**config.mk**
```make
export PLATFORM = ihp-sg13g2
export DESIGN_NAME = blink_mode_ctrl_flat
export DESIGN_NICKNAME = d
export VERILOG_FILES = /design/src/rtl/blink_mode_ctrl_if.sv /design/src/rtl/blink_mode_ctrl.sv /design/src/flat_wrapper.sv
export SDC_FILE = /design/constraint.sdc
export NUM_CORES = 1
export LEC_CHECK = 0
export BUFFER_PORTS_ARGS = -buffer_cell sg13g2_buf_2
export CAP_MARGIN = 15
export CELL_PAD_IN_SITES_DETAIL_PLACEMENT = 1
export CELL_PAD_IN_SITES_GLOBAL_PLACEMENT = 1
export CORE_ASPECT_RATIO = 2
export CORE_UTILIZATION = 51
export CTS_CLUSTER_SIZE = 5
export DETAILED_ROUTE_END_ITERATION = 6
export PLACE_DENSITY = 0.82
export SLEW_MARGIN = 40
export SYNTH_ARGS = -nofsm -noshare
export SYNTH_HDL_FRONTEND = slang
export SYNTH_SLANG_ARGS = --single-unit
```
**constraint.sdc**
```tcl
create_clock -name i_clk -period 1.95 [get_ports i_clk]
set_clock_uncertainty 0.15 [all_clocks]
set_input_delay 0.195 -clock i_clk [delete_from_list [all_inputs] [get_ports i_clk]]
set_output_delay 0.195 -clock i_clk [all_outputs]
set_load 0.02 [all_outputs]
```
**src/rtl/blink_mode_ctrl_if.sv**
```systemverilog
// ----------------------------------------------------------------------------
// blink_mode_ctrl_if
// Purpose : groups the raw push-button inputs and the registered LED blinker
//           control outputs of blink_mode_ctrl into one bundle.
// Signals : i_btn_mode   - raw mode button, asynchronous, high = pressed
//           i_btn_enable - raw enable button, asynchronous, high = pressed
//           o_enable     - registered blink enable
//           o_select0    - registered mode bit 0
//           o_select1    - registered mode bit 1
// Modports: slave  - the controller (buttons in, controls out)
//           master - the environment (drives buttons, observes controls)
// There is no valid/ready handshake on this bundle: buttons are plain levels
// and the outputs are plain registered levels, sampled whenever convenient.
// ----------------------------------------------------------------------------
interface blink_mode_ctrl_if;
    logic i_btn_mode;
    logic i_btn_enable;
    logic o_enable;
    logic o_select0;
    logic o_select1;

    modport slave (
        input  i_btn_mode,
        input  i_btn_enable,
        output o_enable,
        output o_select0,
        output o_select1
    );

    modport master (
        output i_btn_mode,
        output i_btn_enable,
        input  o_enable,
        input  o_select0,
        input  o_select1
    );
endinterface

```
**src/rtl/blink_mode_ctrl.sv**
```systemverilog
// ----------------------------------------------------------------------------
// blink_mode_ctrl
// Purpose : turns two raw push-buttons into LED blinker controls. Each button
//           is synchronized (two flops), debounced (level register plus a
//           32-bit disagreement counter) and edge-detected into a one-cycle
//           press pulse. A mode press steps a 2-bit mode 0->1->2->3->0; an
//           enable press toggles the blink enable.
// Ports   : i_clk   - system clock, rising edge active
//           i_rst_n - asynchronous active-low reset
//           bus     - blink_mode_ctrl_if.slave (buttons in, controls out)
// Params  : c_debounce_count - consecutive stable cycles needed to accept a
//           new button level (legal 2 .. 2^32-1)
// Latency : a stable new raw level seen at edge 1 reaches the outputs after
//           edge c_debounce_count+3 (2 sync, c_debounce_count-1 count,
//           1 accept + pulse, 1 output register).
// ----------------------------------------------------------------------------
module blink_mode_ctrl #(
    parameter logic [31:0] c_debounce_count = 32'd500_000
) (
    input  logic              i_clk,
    input  logic              i_rst_n,
    blink_mode_ctrl_if.slave  bus
);
    localparam logic [31:0] c_last = c_debounce_count - 32'd1;

    // Index 0 = mode button, index 1 = enable button.
    localparam int c_mode = 0;
    localparam int c_en   = 1;

    logic [1:0]  raw;
    logic [1:0]  sync1;
    logic [1:0]  sync2;
    logic [1:0]  deb;
    logic [1:0]  press;
    logic [31:0] cnt [2];
    logic [1:0]  mode;
    logic        enable;

    assign raw = {bus.i_btn_enable, bus.i_btn_mode};

    always_ff @(posedge i_clk or negedge i_rst_n) begin
        if (!i_rst_n) begin
            sync1 <= 2'b00;
            sync2 <= 2'b00;
        end else begin
            sync1 <= raw;
            sync2 <= sync1;
        end
    end

    for (genvar g = 0; g < 2; g++) begin : g_debounce
        always_ff @(posedge i_clk or negedge i_rst_n) begin
            if (!i_rst_n) begin
                deb[g]   <= 1'b0;
                cnt[g]   <= 32'd0;
                press[g] <= 1'b0;
            end else begin
                press[g] <= 1'b0;
                if (sync2[g] == deb[g]) begin
                    cnt[g] <= 32'd0;
                end else if (cnt[g] == c_last) begin
                    // Accepting a new level; pulse only on the rising side.
                    deb[g]   <= sync2[g];
                    cnt[g]   <= 32'd0;
                    press[g] <= sync2[g];
                end else begin
                    cnt[g] <= cnt[g] + 32'd1;
                end
            end
        end
    end

    // Mode and enable react to their own pulses independently, so coincident
    // presses both land in the same cycle.
    always_ff @(posedge i_clk or negedge i_rst_n) begin
        if (!i_rst_n) begin
            mode   <= 2'd0;
            enable <= 1'b1;
        end else begin
            if (press[c_mode]) begin
                mode <= mode + 2'd1;
            end
            if (press[c_en]) begin
                enable <= ~enable;
            end
        end
    end

    assign bus.o_enable  = enable;
    assign bus.o_select0 = mode[0];
    assign bus.o_select1 = mode[1];
endmodule

```
**src/flat_wrapper.sv**
```systemverilog
// flat-port wrapper written by rule: the top's interface ports become plain ports
module blink_mode_ctrl_flat 
#(
    parameter logic [31:0] c_debounce_count = 32'd500_000
)
  (i_clk, i_rst_n, bus_i_btn_mode, bus_i_btn_enable, bus_o_enable, bus_o_select0, bus_o_select1);
  blink_mode_ctrl_if bus_i ();
  input  logic i_clk;
  input  logic i_rst_n;
  input wire logic [$bits(bus_i.i_btn_mode)-1:0] bus_i_btn_mode;
  input wire logic [$bits(bus_i.i_btn_enable)-1:0] bus_i_btn_enable;
  output wire logic [$bits(bus_i.o_enable)-1:0] bus_o_enable;
  output wire logic [$bits(bus_i.o_select0)-1:0] bus_o_select0;
  output wire logic [$bits(bus_i.o_select1)-1:0] bus_o_select1;
  assign bus_i.i_btn_mode = bus_i_btn_mode;
  assign bus_i.i_btn_enable = bus_i_btn_enable;
  assign bus_o_enable = bus_i.o_enable;
  assign bus_o_select0 = bus_i.o_select0;
  assign bus_o_select1 = bus_i.o_select1;
  blink_mode_ctrl #(.c_debounce_count(c_debounce_count)) u_core (.i_clk(i_clk), .i_rst_n(i_rst_n), .bus(bus_i));
endmodule
```
**ihp-sg13g2_excerpts/config.mk**
```make
# From ihp-sg13g2/config.mk (excerpt)
# The design's config.mk overrides what is set with ?=.
export DONT_USE_CELLS += \
sg13g2_lgcp_1 \
sg13g2_sighold \
sg13g2_slgcp_1 \
sg13g2_dfrbp_2
export MIN_ROUTING_LAYER    ?= Metal2
export MAX_ROUTING_LAYER    ?= Metal5
```
**ihp-sg13g2_excerpts/tech.lef**
```lef
# From ihp-sg13g2/lef/sg13g2_tech.lef (excerpt)
LAYER Metal1
  TYPE ROUTING ;
  DIRECTION HORIZONTAL ;
  PITCH 0.42 ;
  WIDTH 0.16 ;
END Metal1
LAYER Metal2
  TYPE ROUTING ;
  DIRECTION VERTICAL ;
  PITCH 0.48 ;
  WIDTH 0.20 ;
END Metal2
LAYER Metal3
  TYPE ROUTING ;
  DIRECTION HORIZONTAL ;
  PITCH 0.42 ;
  WIDTH 0.20 ;
END Metal3
LAYER Metal4
  TYPE ROUTING ;
  DIRECTION VERTICAL ;
  PITCH 0.48 ;
  WIDTH 0.20 ;
END Metal4
LAYER Metal5
  TYPE ROUTING ;
  DIRECTION HORIZONTAL ;
  PITCH 0.42 ;
  WIDTH 0.20 ;
END Metal5
# From ihp-sg13g2/lef/sg13g2_stdcell.lef (excerpt)
SITE CoreSite
  CLASS CORE ;
  SIZE 0.48 BY 3.78 ;
END CoreSite
```
**ihp-sg13g2_excerpts/setRC.tcl**
```tcl
# From ihp-sg13g2/setRC.tcl (excerpt)
# kohm/um and pF/um, for estimates until the routed wires are extracted.
set_layer_rc -layer Metal2 -resistance 2.53519E-03 -capacitance 1.69121E-04
set_layer_rc -layer Metal3 -resistance 1.54329E-03 -capacitance 1.82832E-04
set_layer_rc -layer Metal4 -resistance 6.31424E-04 -capacitance 1.66454E-04
set_layer_rc -layer Metal5 -resistance 6.84051E-04 -capacitance 8.57431E-05
set_wire_rc -signal -resistance 2.07259E-03 -capacitance 1.73072E-04
set_wire_rc -clock -resistance 2.48603E-03 -capacitance 1.44812E-04
```
**ihp-sg13g2_excerpts/cells.lib**
```liberty
/* Parts of the Liberty data used for synthesis and timing (excerpt, values as in the source). It
   holds, for a selection of cell families, the type with the most total area after synthesis of the
   first run. It also covers part of the worst setup path after layout of the first run. Delay
   tables are given for some arcs of that path, cut to the rows and columns near its slews and
   loads. Where several tables fit an arc's edges, the slowest sets its delay; tables that set no
   delay on this path are left out. Other cells, attributes and tables are omitted. */
/* ihp-sg13g2/lib/sg13g2_stdcell_typ_1p20V_25C.lib */
library (sg13g2_stdcell_typ_1p20V_25C) {
  delay_model : table_lookup;
  capacitive_load_unit (1,pf);
  leakage_power_unit : "1pW";
  time_unit : "1ns";
  voltage_unit : "1V";
  nom_temperature : 25;
  nom_voltage : 1.2;
  operating_conditions (sg13g2_stdcell_typ_1p20V_25C) {
    process : 1;
    temperature : 25;
    voltage : 1.2;
  }
  lu_table_template (TIMING_DELAY_7x7ds1) {
    variable_1 : input_net_transition;
    variable_2 : total_output_net_capacitance;
  }
  cell (sg13g2_buf_1) {
    area : 7.2576;
    pin (X) {
      direction : "output";
      function : "A";
      timing () {
        related_pin : "A";
        timing_sense : positive_unate;
        timing_type : combinational;
        cell_rise (TIMING_DELAY_7x7ds1) {
          index_1 ("0.0186, 0.0966, 0.174");
          index_2 ("0.001, 0.0234");
          values ( \
            "0.0497009, 0.115315", \
            "0.0829743, 0.149228", \
            "0.103788, 0.170779" \
          );
        }
      }
    }
    pin (A) {
      direction : "input";
      capacitance : 0.00226339;
    }
  }
  cell (sg13g2_dfrbpq_1) {
    area : 48.9888;
    cell_leakage_power : 510.516;
    pin (Q) {
      direction : "output";
      function : "IQ";
      timing () {
        related_pin : "CLK";
        timing_sense : non_unate;
        timing_type : rising_edge;
        cell_rise (TIMING_DELAY_7x7ds1) {
          index_1 ("0.0186, 0.0966");
          index_2 ("0.001, 0.0234, 0.039");
          values ( \
            "0.156312, 0.221556, 0.264872", \
            "0.193883, 0.259702, 0.303134" \
          );
        }
      }
    }
    pin (CLK) {
      direction : "input";
      capacitance : 0.00276968;
    }
    pin (D) {
      direction : "input";
      capacitance : 0.00141962;
    }
    pin (RESET_B) {
      direction : "input";
      capacitance : 0.00508666;
    }
    ff (IQ,IQN) {
      clear : "RESET_B'";
      clocked_on : "CLK";
      next_state : "D";
    }
  }
  cell (sg13g2_nand3_1) {
    area : 9.072;
    pin (Y) {
      direction : "output";
      function : "!(A*B*C)";
      timing () {
        related_pin : "B";
        timing_sense : negative_unate;
        timing_type : combinational;
        cell_fall (TIMING_DELAY_7x7ds1) {
          index_1 ("0.0186, 0.0966");
          index_2 ("0.001, 0.0234");
          values ( \
            "0.0533148, 0.188643", \
            "0.0793009, 0.223065" \
          );
        }
      }
    }
    pin (A) {
      direction : "input";
      capacitance : 0.00287977;
    }
    pin (B) {
      direction : "input";
      capacitance : 0.00300949;
    }
    pin (C) {
      direction : "input";
      capacitance : 0.00297917;
    }
  }
  cell (sg13g2_nand4_1) {
    area : 10.8864;
    pin (Y) {
      direction : "output";
      function : "!(A*B*C*D)";
      timing () {
        related_pin : "A";
        timing_sense : negative_unate;
        timing_type : combinational;
        cell_fall (TIMING_DELAY_7x7ds1) {
          index_1 ("0.0186, 0.0966, 0.174");
          index_2 ("0.001, 0.0234");
          values ( \
            "0.0571422, 0.23621", \
            "0.0832838, 0.269501", \
            "0.101703, 0.302745" \
          );
        }
      }
    }
    pin (A) {
      direction : "input";
      capacitance : 0.00287103;
    }
    pin (B) {
      direction : "input";
      capacitance : 0.00301034;
    }
    pin (C) {
      direction : "input";
      capacitance : 0.00302907;
    }
    pin (D) {
      direction : "input";
      capacitance : 0.00299934;
    }
  }
  cell (sg13g2_nor2_1) {
    area : 7.2576;
    cell_leakage_power : 82.9235;
    pin (Y) {
      direction : "output";
      function : "!(A+B)";
      timing () {
        related_pin : "B";
        timing_sense : negative_unate;
        timing_type : combinational;
        cell_rise (TIMING_DELAY_7x7ds1) {
          index_1 ("0.0186, 0.0966, 0.174");
          index_2 ("0.001, 0.0234, 0.039");
          values ( \
            "0.0354437, 0.167884, 0.257977", \
            "0.0583183, 0.203188, 0.293381", \
            "0.0706742, 0.236449, 0.327929" \
          );
        }
      }
    }
    pin (A) {
      direction : "input";
      capacitance : 0.00304068;
    }
    pin (B) {
      direction : "input";
      capacitance : 0.00291906;
    }
  }
  cell (sg13g2_nor4_2) {
    area : 21.7728;
    pin (Y) {
      direction : "output";
      function : "!(A+B+C+D)";
      timing () {
        related_pin : "B";
        timing_sense : negative_unate;
        timing_type : combinational;
        cell_rise (TIMING_DELAY_7x7ds1) {
          index_1 ("0.174, 0.3294, 0.6408");
          index_2 ("0.001, 0.0468, 0.078");
          values ( \
            "0.148284, 0.429142, 0.614416", \
            "0.171035, 0.469407, 0.655678", \
            "0.198486, 0.541047, 0.735455" \
          );
        }
      }
    }
    pin (A) {
      direction : "input";
      capacitance : 0.00575888;
    }
    pin (B) {
      direction : "input";
      capacitance : 0.00571716;
    }
    pin (C) {
      direction : "input";
      capacitance : 0.00567206;
    }
    pin (D) {
      direction : "input";
      capacitance : 0.00553397;
    }
  }
  cell (sg13g2_xor2_1) {
    area : 14.5152;
    cell_leakage_power : 184.817;
    pin (X) {
      direction : "output";
      function : "(A^B)";
      timing () {
        related_pin : "B";
        timing_sense : positive_unate;
        timing_type : combinational;
        when : "!A";
        cell_fall (TIMING_DELAY_7x7ds1) {
          index_1 ("0.0186, 0.0966, 0.174");
          index_2 ("0.001, 0.0234");
          values ( \
            "0.0809645, 0.141876", \
            "0.112178, 0.174534", \
            "0.133433, 0.197358" \
          );
        }
      }
    }
    pin (A) {
      direction : "input";
      capacitance : 0.00574527;
    }
    pin (B) {
      direction : "input";
      capacitance : 0.00513561;
    }
  }
}
```
== Word-level counts from Yosys, hierarchy flattened ==
Cells that the tools add are included.
Word-level totals
  input bits: 4
  flip-flop bits (word level): 75
Operators by class
  add/sub/neg operators: 3
  bitwise logic cells: 3
  equality and inequality tests: 4
  reductions and logical operators: 2
  mux-type cells: 8
Operators by type and width (number)
  $mux 32: 4
  $add 32x1->32 const B: 2
  $eq 32x19->1 const B: 2
  $mux 1: 4
  $reduce_and 2->1: 2
  $not 1->1: 3
  $add 2x1->2 const B: 1
  $eq 1x1->1: 2

== Logic depth before layout (Yosys ltp) ==
Gate-level depths: netlist of the first run.
  depth after elaboration: 3
  gate-level depth with buffers: 6
  gate-level depth less buffers: 5

== Worst setup path before layout of the first run ==
OpenSTA, ideal clock, no wires.
  path type: flip-flop to flip-flop
  start point: register u_core.cnt[1] (netlist name)
  end point: register u_core.cnt[31] (netlist name)
  period minus slack after synthesis: 1.390 ns
  buffers on the path: 1
  required time: 1.678 ns
  arrival time: 1.118 ns
  slack: 0.560 ns
  stages on the path, launching flop included: 7
  cells stage by stage: dfrbpq_1 nand4_1 nor4_2 buf_8 nand4_1 xnor2_1 nor2_1
Between the ends
  longest elaborated chain between the ends: 3
  elaborated cells between the ends (all ways): 4
Ends and longest elaborated chain
  start: declaration: RTL line blink_mode_ctrl.sv:35  | logic [31:0] cnt [2];
  start signal: indexed assignment: RTL line blink_mode_ctrl.sv:67  | cnt[g] <= cnt[g] + 32'd1;
  $add 32x1->32 / $eq 32x19->1 (equally long branches): RTL line blink_mode_ctrl.sv:67, blink_mode_ctrl.sv:61
  $mux 32 (*): RTL line blink_mode_ctrl.sv:61  | end else if (cnt[g] == c_last) begin
  $mux 32 (*): RTL line blink_mode_ctrl.sv:59  | if (sync2[g] == deb[g]) begin
Mark *: on every way between the ends. The rest lies on a longest branch, timed or not.
A chain may end at the register's enable or synchronous reset.

== Final worst setup path of the first run ==
  start point: register u_core.cnt[0] (netlist name)
  end point: register u_core.cnt[20] (netlist name)
The elaborated chain is that of the path after synthesis.

== The excerpt's cells in the synthesized netlist of the first run ==
Instances and area
  dfrbpq_1: number 75, area 3674.2 sq um
  xor2_1: number 47, area 682.2 sq um
  nor2_1: number 73, area 529.8 sq um
  nand4_1: number 32, area 348.4 sq um
  nand3_1: number 25, area 226.8 sq um
  nor4_2: number 3, area 65.3 sq um
  buf_1: number 7, area 50.8 sq um
  other types (16): number 100, area 1054.2 sq um
  all cells: number 362, area 6631.6 sq um

== Slew, load and delay along the final worst setup path of the first run ==
Extracted parasitics: loads include the wires, and delays are computed at the effective capacitance, not at the whole load.
Start of the path
  path type: flip-flop to flip-flop
  launch clock arrival: 0.2971 ns
Arcs
  dfrbpq_1: timing arc CLK to Q, edge in and out rise to rise, wire delay to the input 0.0000 ns, input transition 0.0269 ns, load capacitance 0.0277 pF, arc delay 0.2374 ns, arrival at the output 0.5345 ns
  nand4_1: timing arc A to Y, edge in and out rise to fall, wire delay to the input 0.0002 ns, input transition 0.1182 ns, load capacitance 0.0229 pF, arc delay 0.2741 ns, arrival at the output 0.8088 ns
  nor4_2: timing arc B to Y, edge in and out fall to rise, wire delay to the input 0.0004 ns, input transition 0.2783 ns, load capacitance 0.0191 pF, arc delay 0.2792 ns, arrival at the output 1.0883 ns
  buf_2: timing arc A to X, edge in and out rise to rise, wire delay to the input 0.0002 ns, input transition 0.2259 ns, load capacitance 0.0367 pF, arc delay 0.1864 ns, arrival at the output 1.2750 ns
  buf_1: timing arc A to X, edge in and out rise to rise, wire delay to the input 0.0014 ns, input transition 0.0879 ns, load capacitance 0.0197 pF, arc delay 0.1342 ns, arrival at the output 1.4106 ns
  nand3_1: timing arc B to Y, edge in and out rise to fall, wire delay to the input 0.0003 ns, input transition 0.0882 ns, load capacitance 0.0102 pF, arc delay 0.1350 ns, arrival at the output 1.5460 ns
  xor2_1: timing arc B to X, edge in and out fall to fall, wire delay to the input 0.0002 ns, input transition 0.1193 ns, load capacitance 0.0062 pF, arc delay 0.1331 ns, arrival at the output 1.6792 ns
  nor2_1: timing arc B to Y, edge in and out fall to rise, wire delay to the input 0.0000 ns, input transition 0.0707 ns, load capacitance 0.0021 pF, arc delay 0.0579 ns, arrival at the output 1.7371 ns
At the end point
  arrival time: 1.7371 ns
  required time: 1.9670 ns
  slack: 0.2299 ns

==> results.md, run 1 <==
| Step | Metric | This run |
|:---|:---|:---|
| global routing | Initial antenna violation count | 0 |
| routing | Final ANT Viol Nets | 0 |
| routing | Final WL | 11,000 um |
| clock tree | Setup bufs post-CTS | 0 |
| global routing | Global-route usage over all layers | 7.24% |
| routing | Number of DRC violations after detailed routing | 0 |
| setup path | Setup slack, reg-to-reg | 0.23 ns |
| cells and area | Final Net Count | 411 |
| clock tree | Post-CTS Resized | 0 |
| cells and area | Layout cell share with drive strength beyond 1 | 7.07% |
| yosys | Post-Synthesis Net Count | 366 |
| yosys | Most frequently used cell type in the post-synthesis netlist | dfrbpq_1 |
| clock tree | Worst skew pair latency | 0.30 ns |
| setup path | Top fanout value on the critical path | 7 |
| setup path | WP buf/inv | 2 |
| power | Relative contribution of combinational cells to total power | 1.5% |
| global routing | Largest net degree at the start of global routing | 17 |
| setup path | Longest individual stage delay on the worst path | 0.28 ns |
| power | Design internal power | 3.35 mW |
| sta | Pins over their fanout limit | 1 |
| yosys | Count of mapped cells out of synthesis | 362 |
| sta | Number of hold violations in the final report | 0 |
| routing | Detail-routed net length per standard cell | 26.8 um |
| setup path | CP Cell Sequence | nand4_1, nor4_2, buf_2, buf_1, nand3_1, xor2_1, nor2_1 |
| cells and area | Filler instances | 767 |
| clock tree | Number of buffers created by CTS | 17 |
| die | Tap Cells | 0 |
| yosys | Share of synthesized area occupied by flip-flops and latches | 55.4% |
| die | X dimension of the die | 116 um |
| global routing | Metal4 GRT Util | 0.125% |
| global routing | Via count of the first global-routing pass | 2,773 |
| sta | Remaining max-slew budget at the tightest pin | 84.9% |
| clock tree | CTS tree | done |
| outcome | Violated checks | fanout limit |
| power | Net load switching power | 0.551 mW |
| setup path | Setup CP Type | reg -> reg |
| setup path | Critical path capture point type | flop |
| routing | Number of vias per cell | 6.59 |
| global routing | Wire length of the first global-routing pass | 18,000 um |
| sta | Post-route clock period utilization | 88.2% |
| clock tree | Sinks on Clock Net | 75 |
| setup path | Data required time at the worst endpoint | 1.97 ns |
| sta | Unrepaired setup endpoints after global routing | false |
| yosys | Top cells by instance count after synthesis | dfrbpq_1 (75), nor2_1 (73), xor2_1 (47) |
| clock tree | CTS clock-pin slew for the worst setup and hold paths | 0.03 ns |
| sta | Final sum of negative setup slack | 0 ns |
| run | Maximum Capacitance Violations | 0 |
| die | Core box area | 12,700 um2 |
| power | Overall power of the completed layout | 3.90 mW |
| clock tree | Number of levels the H-tree was split into | 4 |
| cells and area | Antenna Diode Count | 0 |
| global routing | Most crowded layer after global routing | Metal2 |
| yosys | Synthesized cell area | 6630 um2 |
| clock tree | Clock Root Buffer | buf_8 |
| yosys | Number of synthesized register bits | 75 |
| die | Cell row count | 42 |
| hold path | Type of the worst min-delay path | reg -> reg |
| power | Power per standard cell area | 512 nW/um2 |
| setup path | Cell family with most CP delay | simple AND/OR/NAND/NOR gates |
| setup path | Signal arrival time at the worst endpoint | 1.74 ns |
| die | Die area | 22,700 um2 |
| yosys | Number of warning messages in the yosys log | 1 |
| sta | Worst Tran Pin Value | 0.378 ns |
| placed design | Count of buffers from port buffering | 6 |
| cells and area | Area Overhead vs Synth | 14.7% |
| global routing | GR Metal2 Demand/Resource | 22.7% |
| setup path | Setup crit start kind | flop |
| routing | Number of detailed-route iterations in the first pass | 4 |
| power | Fraction of power consumed by sequential logic | 54.0% |
| sta | Final setup fails | 0 |
| placed design | Routability Congestion | 0.445 |
| sta | Minimum clock period | 1.72 ns |
| die | Starting density of the core | 52.1% |
| sta | Maximum clock frequency | 0.581 GHz |
| yosys | Cell types occupying the most area after synthesis | dfrbpq_1 (55%), xor2_1 (10%), nor2_1 (8.0%), nand4_1 (5.3%), xnor2_1 (3.5%) |
| yosys | Post-synthesis average cell area | 18.3 um2 |
| die | Number of placed I/O pins | 7 |
| power | Maximum ir drop on the vdd rail | 5.57 mV |
| sta | Number of pins with negative max-slew slack in the final report | 0 |
| yosys | Fraction of synthesized cell area taken by the top area cell type | 55.4% |
| clock tree | CTS max path bufs | 2 |
| die | Y dimension of the die | 196 um |
| outcome | Outcome | finished with violations |
| routing | Via count of the routed design | 2,702 |
| global routing | Global route total overflow | 0 |
| routing | Violation count after the first detailed-routing iteration | 122 |
| yosys | Distinct cell type count of the synthesized netlist | 23 |
| power | Clock group share of total power | 44.6% |
| power | Net switching fraction of the power | 14.1% |
| setup path | Worst path slowest cell | nor4_2 |
| power | Leakage power of the design | 329 nW |
| yosys | Cell type contributing the most total cell area after synthesis | dfrbpq_1 |
| global routing | Metal3 usage in global routing | 8.15% |
| yosys | Primary flip-flop cell chosen by synthesis mapping | dfrbpq_1 |
| placed design | Half-perimeter wire length after placement | 8280 um |
==> cells in the final DEF (no fill, tap or decap), types with 6 or more instances in the layout <==
master and n:
and3_1 6, nand4_1 32, inv_1 13, buf_2 9, and2_1 11, nor4_1 11
buf_16 16, xnor2_1 16, nand2_1 21, dfrbpq_1 75, xor2_1 47, buf_1 23
nor2_1 73, nand3_1 25
==> metal layers <==
| layer | wire length, um | up-vias |
|---|---|---|
| Metal4 | 226 | 0 |
| Metal3 | 3450 | 41 |
| Metal2 | 7300 | 1260 |
| Metal5 | 0 | - |
| Metal1 | - | 1401 |
==> kinds of logic after synthesis <==
| family | Yosys count | synth area share, % |
|---|---|---|
| flip-flops | 75 | 55.4 |
| XOR/XNOR | 63 | 13.8 |
| multiplexers | 2 | 0.547 |
| buffers and inverters | 17 | 2.13 |
| AND/OR/NAND/NOR | 199 | 27.3 |
| AO/OA/AOI/OAI | 6 | 0.876 |
==> power groups by stage <==
stage          clock network (mW)  registers (mW)  logic [mW]
4_1_cts                      1.77            2.10      0.0584
3_5_place_dp                    0            2.12      0.0544
6_report                     1.74            2.10      0.0572
5_1_grt                      1.82            2.10      0.0645
2_1_floorplan                   0            2.12      0.0193
3_3_place_gp                    0            2.12      0.0520
==> worst paths after layout <==
check,from,end,cells after the start
worst max-delay path,u_core.cnt[0]$_DFF_PN0_,u_core.cnt[20]$_DFF_PN0_,7
worst min-delay path,u_core.sync1[1]$_DFF_PN0_,u_core.sync2[1]$_DFF_PN0_,0
worst max register to register,u_core.cnt[0]$_DFF_PN0_,u_core.cnt[20]$_DFF_PN0_,7
worst min register to register,u_core.sync1[1]$_DFF_PN0_,u_core.sync2[1]$_DFF_PN0_,0
max in group asynchronous,i_rst_n,u_core.cnt[4]$_DFF_PN0_,4
min in group asynchronous,i_rst_n,u_core.cnt[48]$_DFF_PN0_,2
==> what timing repair did <==
action | in CTS | in global routing
setup endpoints to repair | 0 | 0
hold buffers | 3 | 0
endpoints found under the hold margin | 4 | 0
==> through the flow <==
stage	cell area [um2]	cells	utilization, %	hold WS [ns]	setup WS (ns)
CTS	7610	410	59.8	0.0453	0.230
finish	7610	410	59.8	0.0439	0.230
global placement	6780	385	53.3	0.0345	0.317
floorplan	6630	362	-	0.0336	0.560
global route	7610	410	59.8	0.0483	0.0494
detailed placement	6780	385	53.3	0.0373	0.252
==> flip-flops by register name, summed over array words and instances, names as in the netlist <==
name	flops
u_core.cnt	64
u_core.deb	2
u_core.mode	2
u_core.press	2
u_core.sync1	2
u_core.sync2	2
u_core.bus.o_enable	1
==> layout make-up <==
type                       count  area, um2  area share [%]
clock buffer                  17        749            9.85
clock inverter                 5       27.2           0.358
inverter                       8       43.5           0.572
multi-input combinational    270       2820            37.0
sequential                    75       3670            48.3
timing repair buffer          35        298            3.91
Note: power is estimated with default switching activity, not from simulation.
==> run 2, diff against run 1 <==
Settings changed: HOLD_SLACK_MARGIN set to 0.06.
==> results.md, run 2 (same netlist as run 1, synthesis figures left out) <==
| Step | Metric | This run | Delta |
|:---|:---|:---|:---|
| outcome | Outcome | finished with violations | unchanged |
| outcome | Violated checks | fanout limit | unchanged |
| clock tree | CTS clock-pin slew for the worst setup and hold paths | 0.03 ns | about the same |
| routing | Number of vias per cell | 6.58 | was 6.59 |
| die | Die area | 22,700 um2 | unchanged |
| routing | Detail-routed net length per standard cell | 26.7 um | was 26.8 um |
| global routing | Global-route usage over all layers | 7.25% | was 7.24% |
| setup path | Critical path capture point type | flop | unchanged |
| sta | Post-route clock period utilization | 88.1% | was 88.2% |
| sta | Final Hold Slack | 0.113 ns | was 0.0439 ns |
| sta | Maximum clock frequency | 0.582 GHz | was 0.581 GHz |
| setup path | Signal arrival time at the worst endpoint | 1.74 ns | about the same |
| placed design | Half-perimeter wire length after placement | 8280 um | unchanged |
| sta | Unrepaired setup endpoints after global routing | false | unchanged |
| die | Cell row count | 42 | unchanged |
| clock tree | Worst skew pair latency | 0.30 ns | about the same |
| cells and area | Util after Layout | 60.0% | was 59.8% |
| global routing | Global route total overflow | 0 | unchanged |
| sta | Minimum clock period | 1.72 ns | about the same |
| setup path | Data required time at the worst endpoint | 1.97 ns | about the same |
| power | Maximum ir drop on the vdd rail | 5.55 mV | was 5.57 mV |
| global routing | Wire length of the first global-routing pass | 18,000 um | about the same |
| sta | Number of hold violations in the final report | 0 | unchanged |
| die | Starting density of the core | 52.1% | unchanged |
| sta | Number of pins with negative max-slew slack in the final report | 0 | unchanged |
| placed design | Setup slack after placement | 0.252 ns | unchanged |
| sta | Final setup fails | 0 | unchanged |
| cells and area | Antenna Diode Count | 0 | unchanged |
| sta | Final sum of negative setup slack | 0 ns | unchanged |
| cells and area | Register Area | 3670 um2 | unchanged |
| sta | Remaining max-slew budget at the tightest pin | 84.6% | was 84.9% |
| die | Y dimension of the die | 196 um | unchanged |
| setup path | Setup CP Type | reg -> reg | unchanged |
| sta | Worst Tran Pin Value | 0.385 ns | was 0.378 ns |
| placed design | Routability Congestion | 0.445 | unchanged |
| setup path | Setup crit start kind | flop | unchanged |
| clock tree | Number of levels the H-tree was split into | 4 | unchanged |
| global routing | Initial antenna violation count | 0 | unchanged |
| clock tree | CTS tree | done | unchanged |
| cells and area | Max reg flops | 64 | unchanged |
| clock tree | Post-CTS Resized | 0 | unchanged |
| hold path | Type of the worst min-delay path | reg -> reg | unchanged |
| routing | Via count of the routed design | 2,712 | was 2,702 |
| power | Overall power of the completed layout | 3.90 mW | about the same |
| routing | Violation count after the first detailed-routing iteration | 121 | was 122 |
| setup path | Setup slack, reg-to-reg | 0.23 ns | about the same |
| clock tree | Setup bufs post-CTS | 0 | unchanged |
| clock tree | Clock Root Buffer | buf_8 | unchanged |
| clock tree | Number of buffers created by CTS | 17 | unchanged |
| routing | Number of DRC violations after detailed routing | 0 | unchanged |
| placed design | Count of buffers from port buffering | 6 | unchanged |
| global routing | Largest net degree at the start of global routing | 17 | unchanged |
| power | Power per standard cell area | 510 nW/um2 | was 512 nW/um2 |
| sta | Worst Slack Setup Final | 0.233 ns | was 0.230 ns |
| setup path | Top fanout value on the critical path | 7 | unchanged |
| die | Tap Cells | 0 | unchanged |
| clock tree | Sinks on Clock Net | 75 | unchanged |
| cells and area | Area of the multi-input gates | 2820 um2 | unchanged |
| cells and area | Final Net Count | 413 | was 411 |
| run | Maximum Capacitance Violations | 0 | unchanged |
| routing | Number of detailed-route iterations in the first pass | 5 | was 4 |
| global routing | Via count of the first global-routing pass | 2,772 | was 2,773 |
| cells and area | Highest-count cells in the layout ignoring fill and taps | dfrbpq_1 (75), nor2_1 (73), xor2_1 (47) | unchanged |
| cells and area | Layout cell share with drive strength beyond 1 | 7.04% | was 7.07% |
| clock tree | CTS max path bufs | 2 | unchanged |
| sta | Pins over their fanout limit | 1 | unchanged |
| die | X dimension of the die | 116 um | unchanged |
| power | Leakage power of the design | 327 nW | was 329 nW |
| die | Number of placed I/O pins | 7 | unchanged |
| routing | Final ANT Viol Nets | 0 | unchanged |
| cells and area | Filler instances | 766 | was 767 |
| cells and area | Area Overhead vs Synth | 15.2% | was 14.7% |
| die | Core box area | 12,700 um2 | unchanged |
| routing | Final WL | 11,000 um | about the same |
| cells and area | Commonest non-fill, non-tap cell in the layout | dfrbpq_1 | unchanged |
| cells and area | Register bank with the most flops | u_core.cnt | unchanged |
[run 2: cell types whose count changed in the layout (fill, tap and decap cells not counted)]
cell	change
dlygate4sd3_1	+2
[run 2: through the flow]
step / instances / instance area, um2
2_1_floorplan: 362 / 6630
3_3_place_gp: 385 / 6780
6_report: 412 / 7640
4_1_cts: 412 / 7640
3_5_place_dp: 385 / 6780
5_1_grt: 412 / 7640
[run 2: path summary, 6_finish.rpt]
kind                            cells after the start                               to                 startpoint
min in group asynchronous                           2         u_core.cnt[48]$_DFF_PN0_                    i_rst_n
max in group asynchronous                           4          u_core.cnt[4]$_DFF_PN0_                    i_rst_n
worst max register to register                      7         u_core.cnt[22]$_DFF_PN0_    u_core.cnt[0]$_DFF_PN0_
worst max-delay path                                7         u_core.cnt[22]$_DFF_PN0_    u_core.cnt[0]$_DFF_PN0_
worst min register to register                      1  u_core.bus.o_enable$_DFFE_PN1P_  u_core.press[1]$_DFF_PN0_
worst min-delay path                                1  u_core.bus.o_enable$_DFFE_PN1P_  u_core.press[1]$_DFF_PN0_
[run 2: cell type report]
class                           instances  share of cell area (%)
Timing Repair Buffer                   37                    4.32
Inverter                                8                   0.570
Clock buffer                           17                    9.81
Clock inverter                          5                   0.356
Multi-Input combinational cell        270                    36.9
Sequential cell                        75                    48.1
[run 2: per-layer routing]
layer / wire length, um / GRT usage [%] / part of all wire [%] / up-vias
Metal1: - / - / - / 1405
Metal3: 3430 / 8.12 / 31 / 39
Metal5: 0 / 0 / 0 / -
Metal4: 169 / 0.125 / 1.5 / 0
Metal2: 7420 / 22.8 / 67 / 1268
[run 2: repair_timing]
| action | 4_1_cts | 5_1_grt |
|---|---|---|
| hold buffers | 5 | 0 |
| setup endpoints to repair | 0 | 0 |
| hold endpoints to repair | 6 | 0 |
[run 2: report_power, final]
part / switching, mW / internal (mW) / total, mW
Sequential: 0.00946 / 2.09 / 2.10
Combinational: 0.0396 / 0.0202 / 0.0598
Clock: 0.502 / 1.23 / 1.74
[run 2: worst max-delay path, stage by stage (launching register included)]
cell and delay (ns):
dfrbpq_1 0.24, nand4_1 0.27, nor4_2 0.28, buf_2 0.19, buf_1 0.13, nand4_1 0.14, xor2_1 0.13, nor2_1 0.06
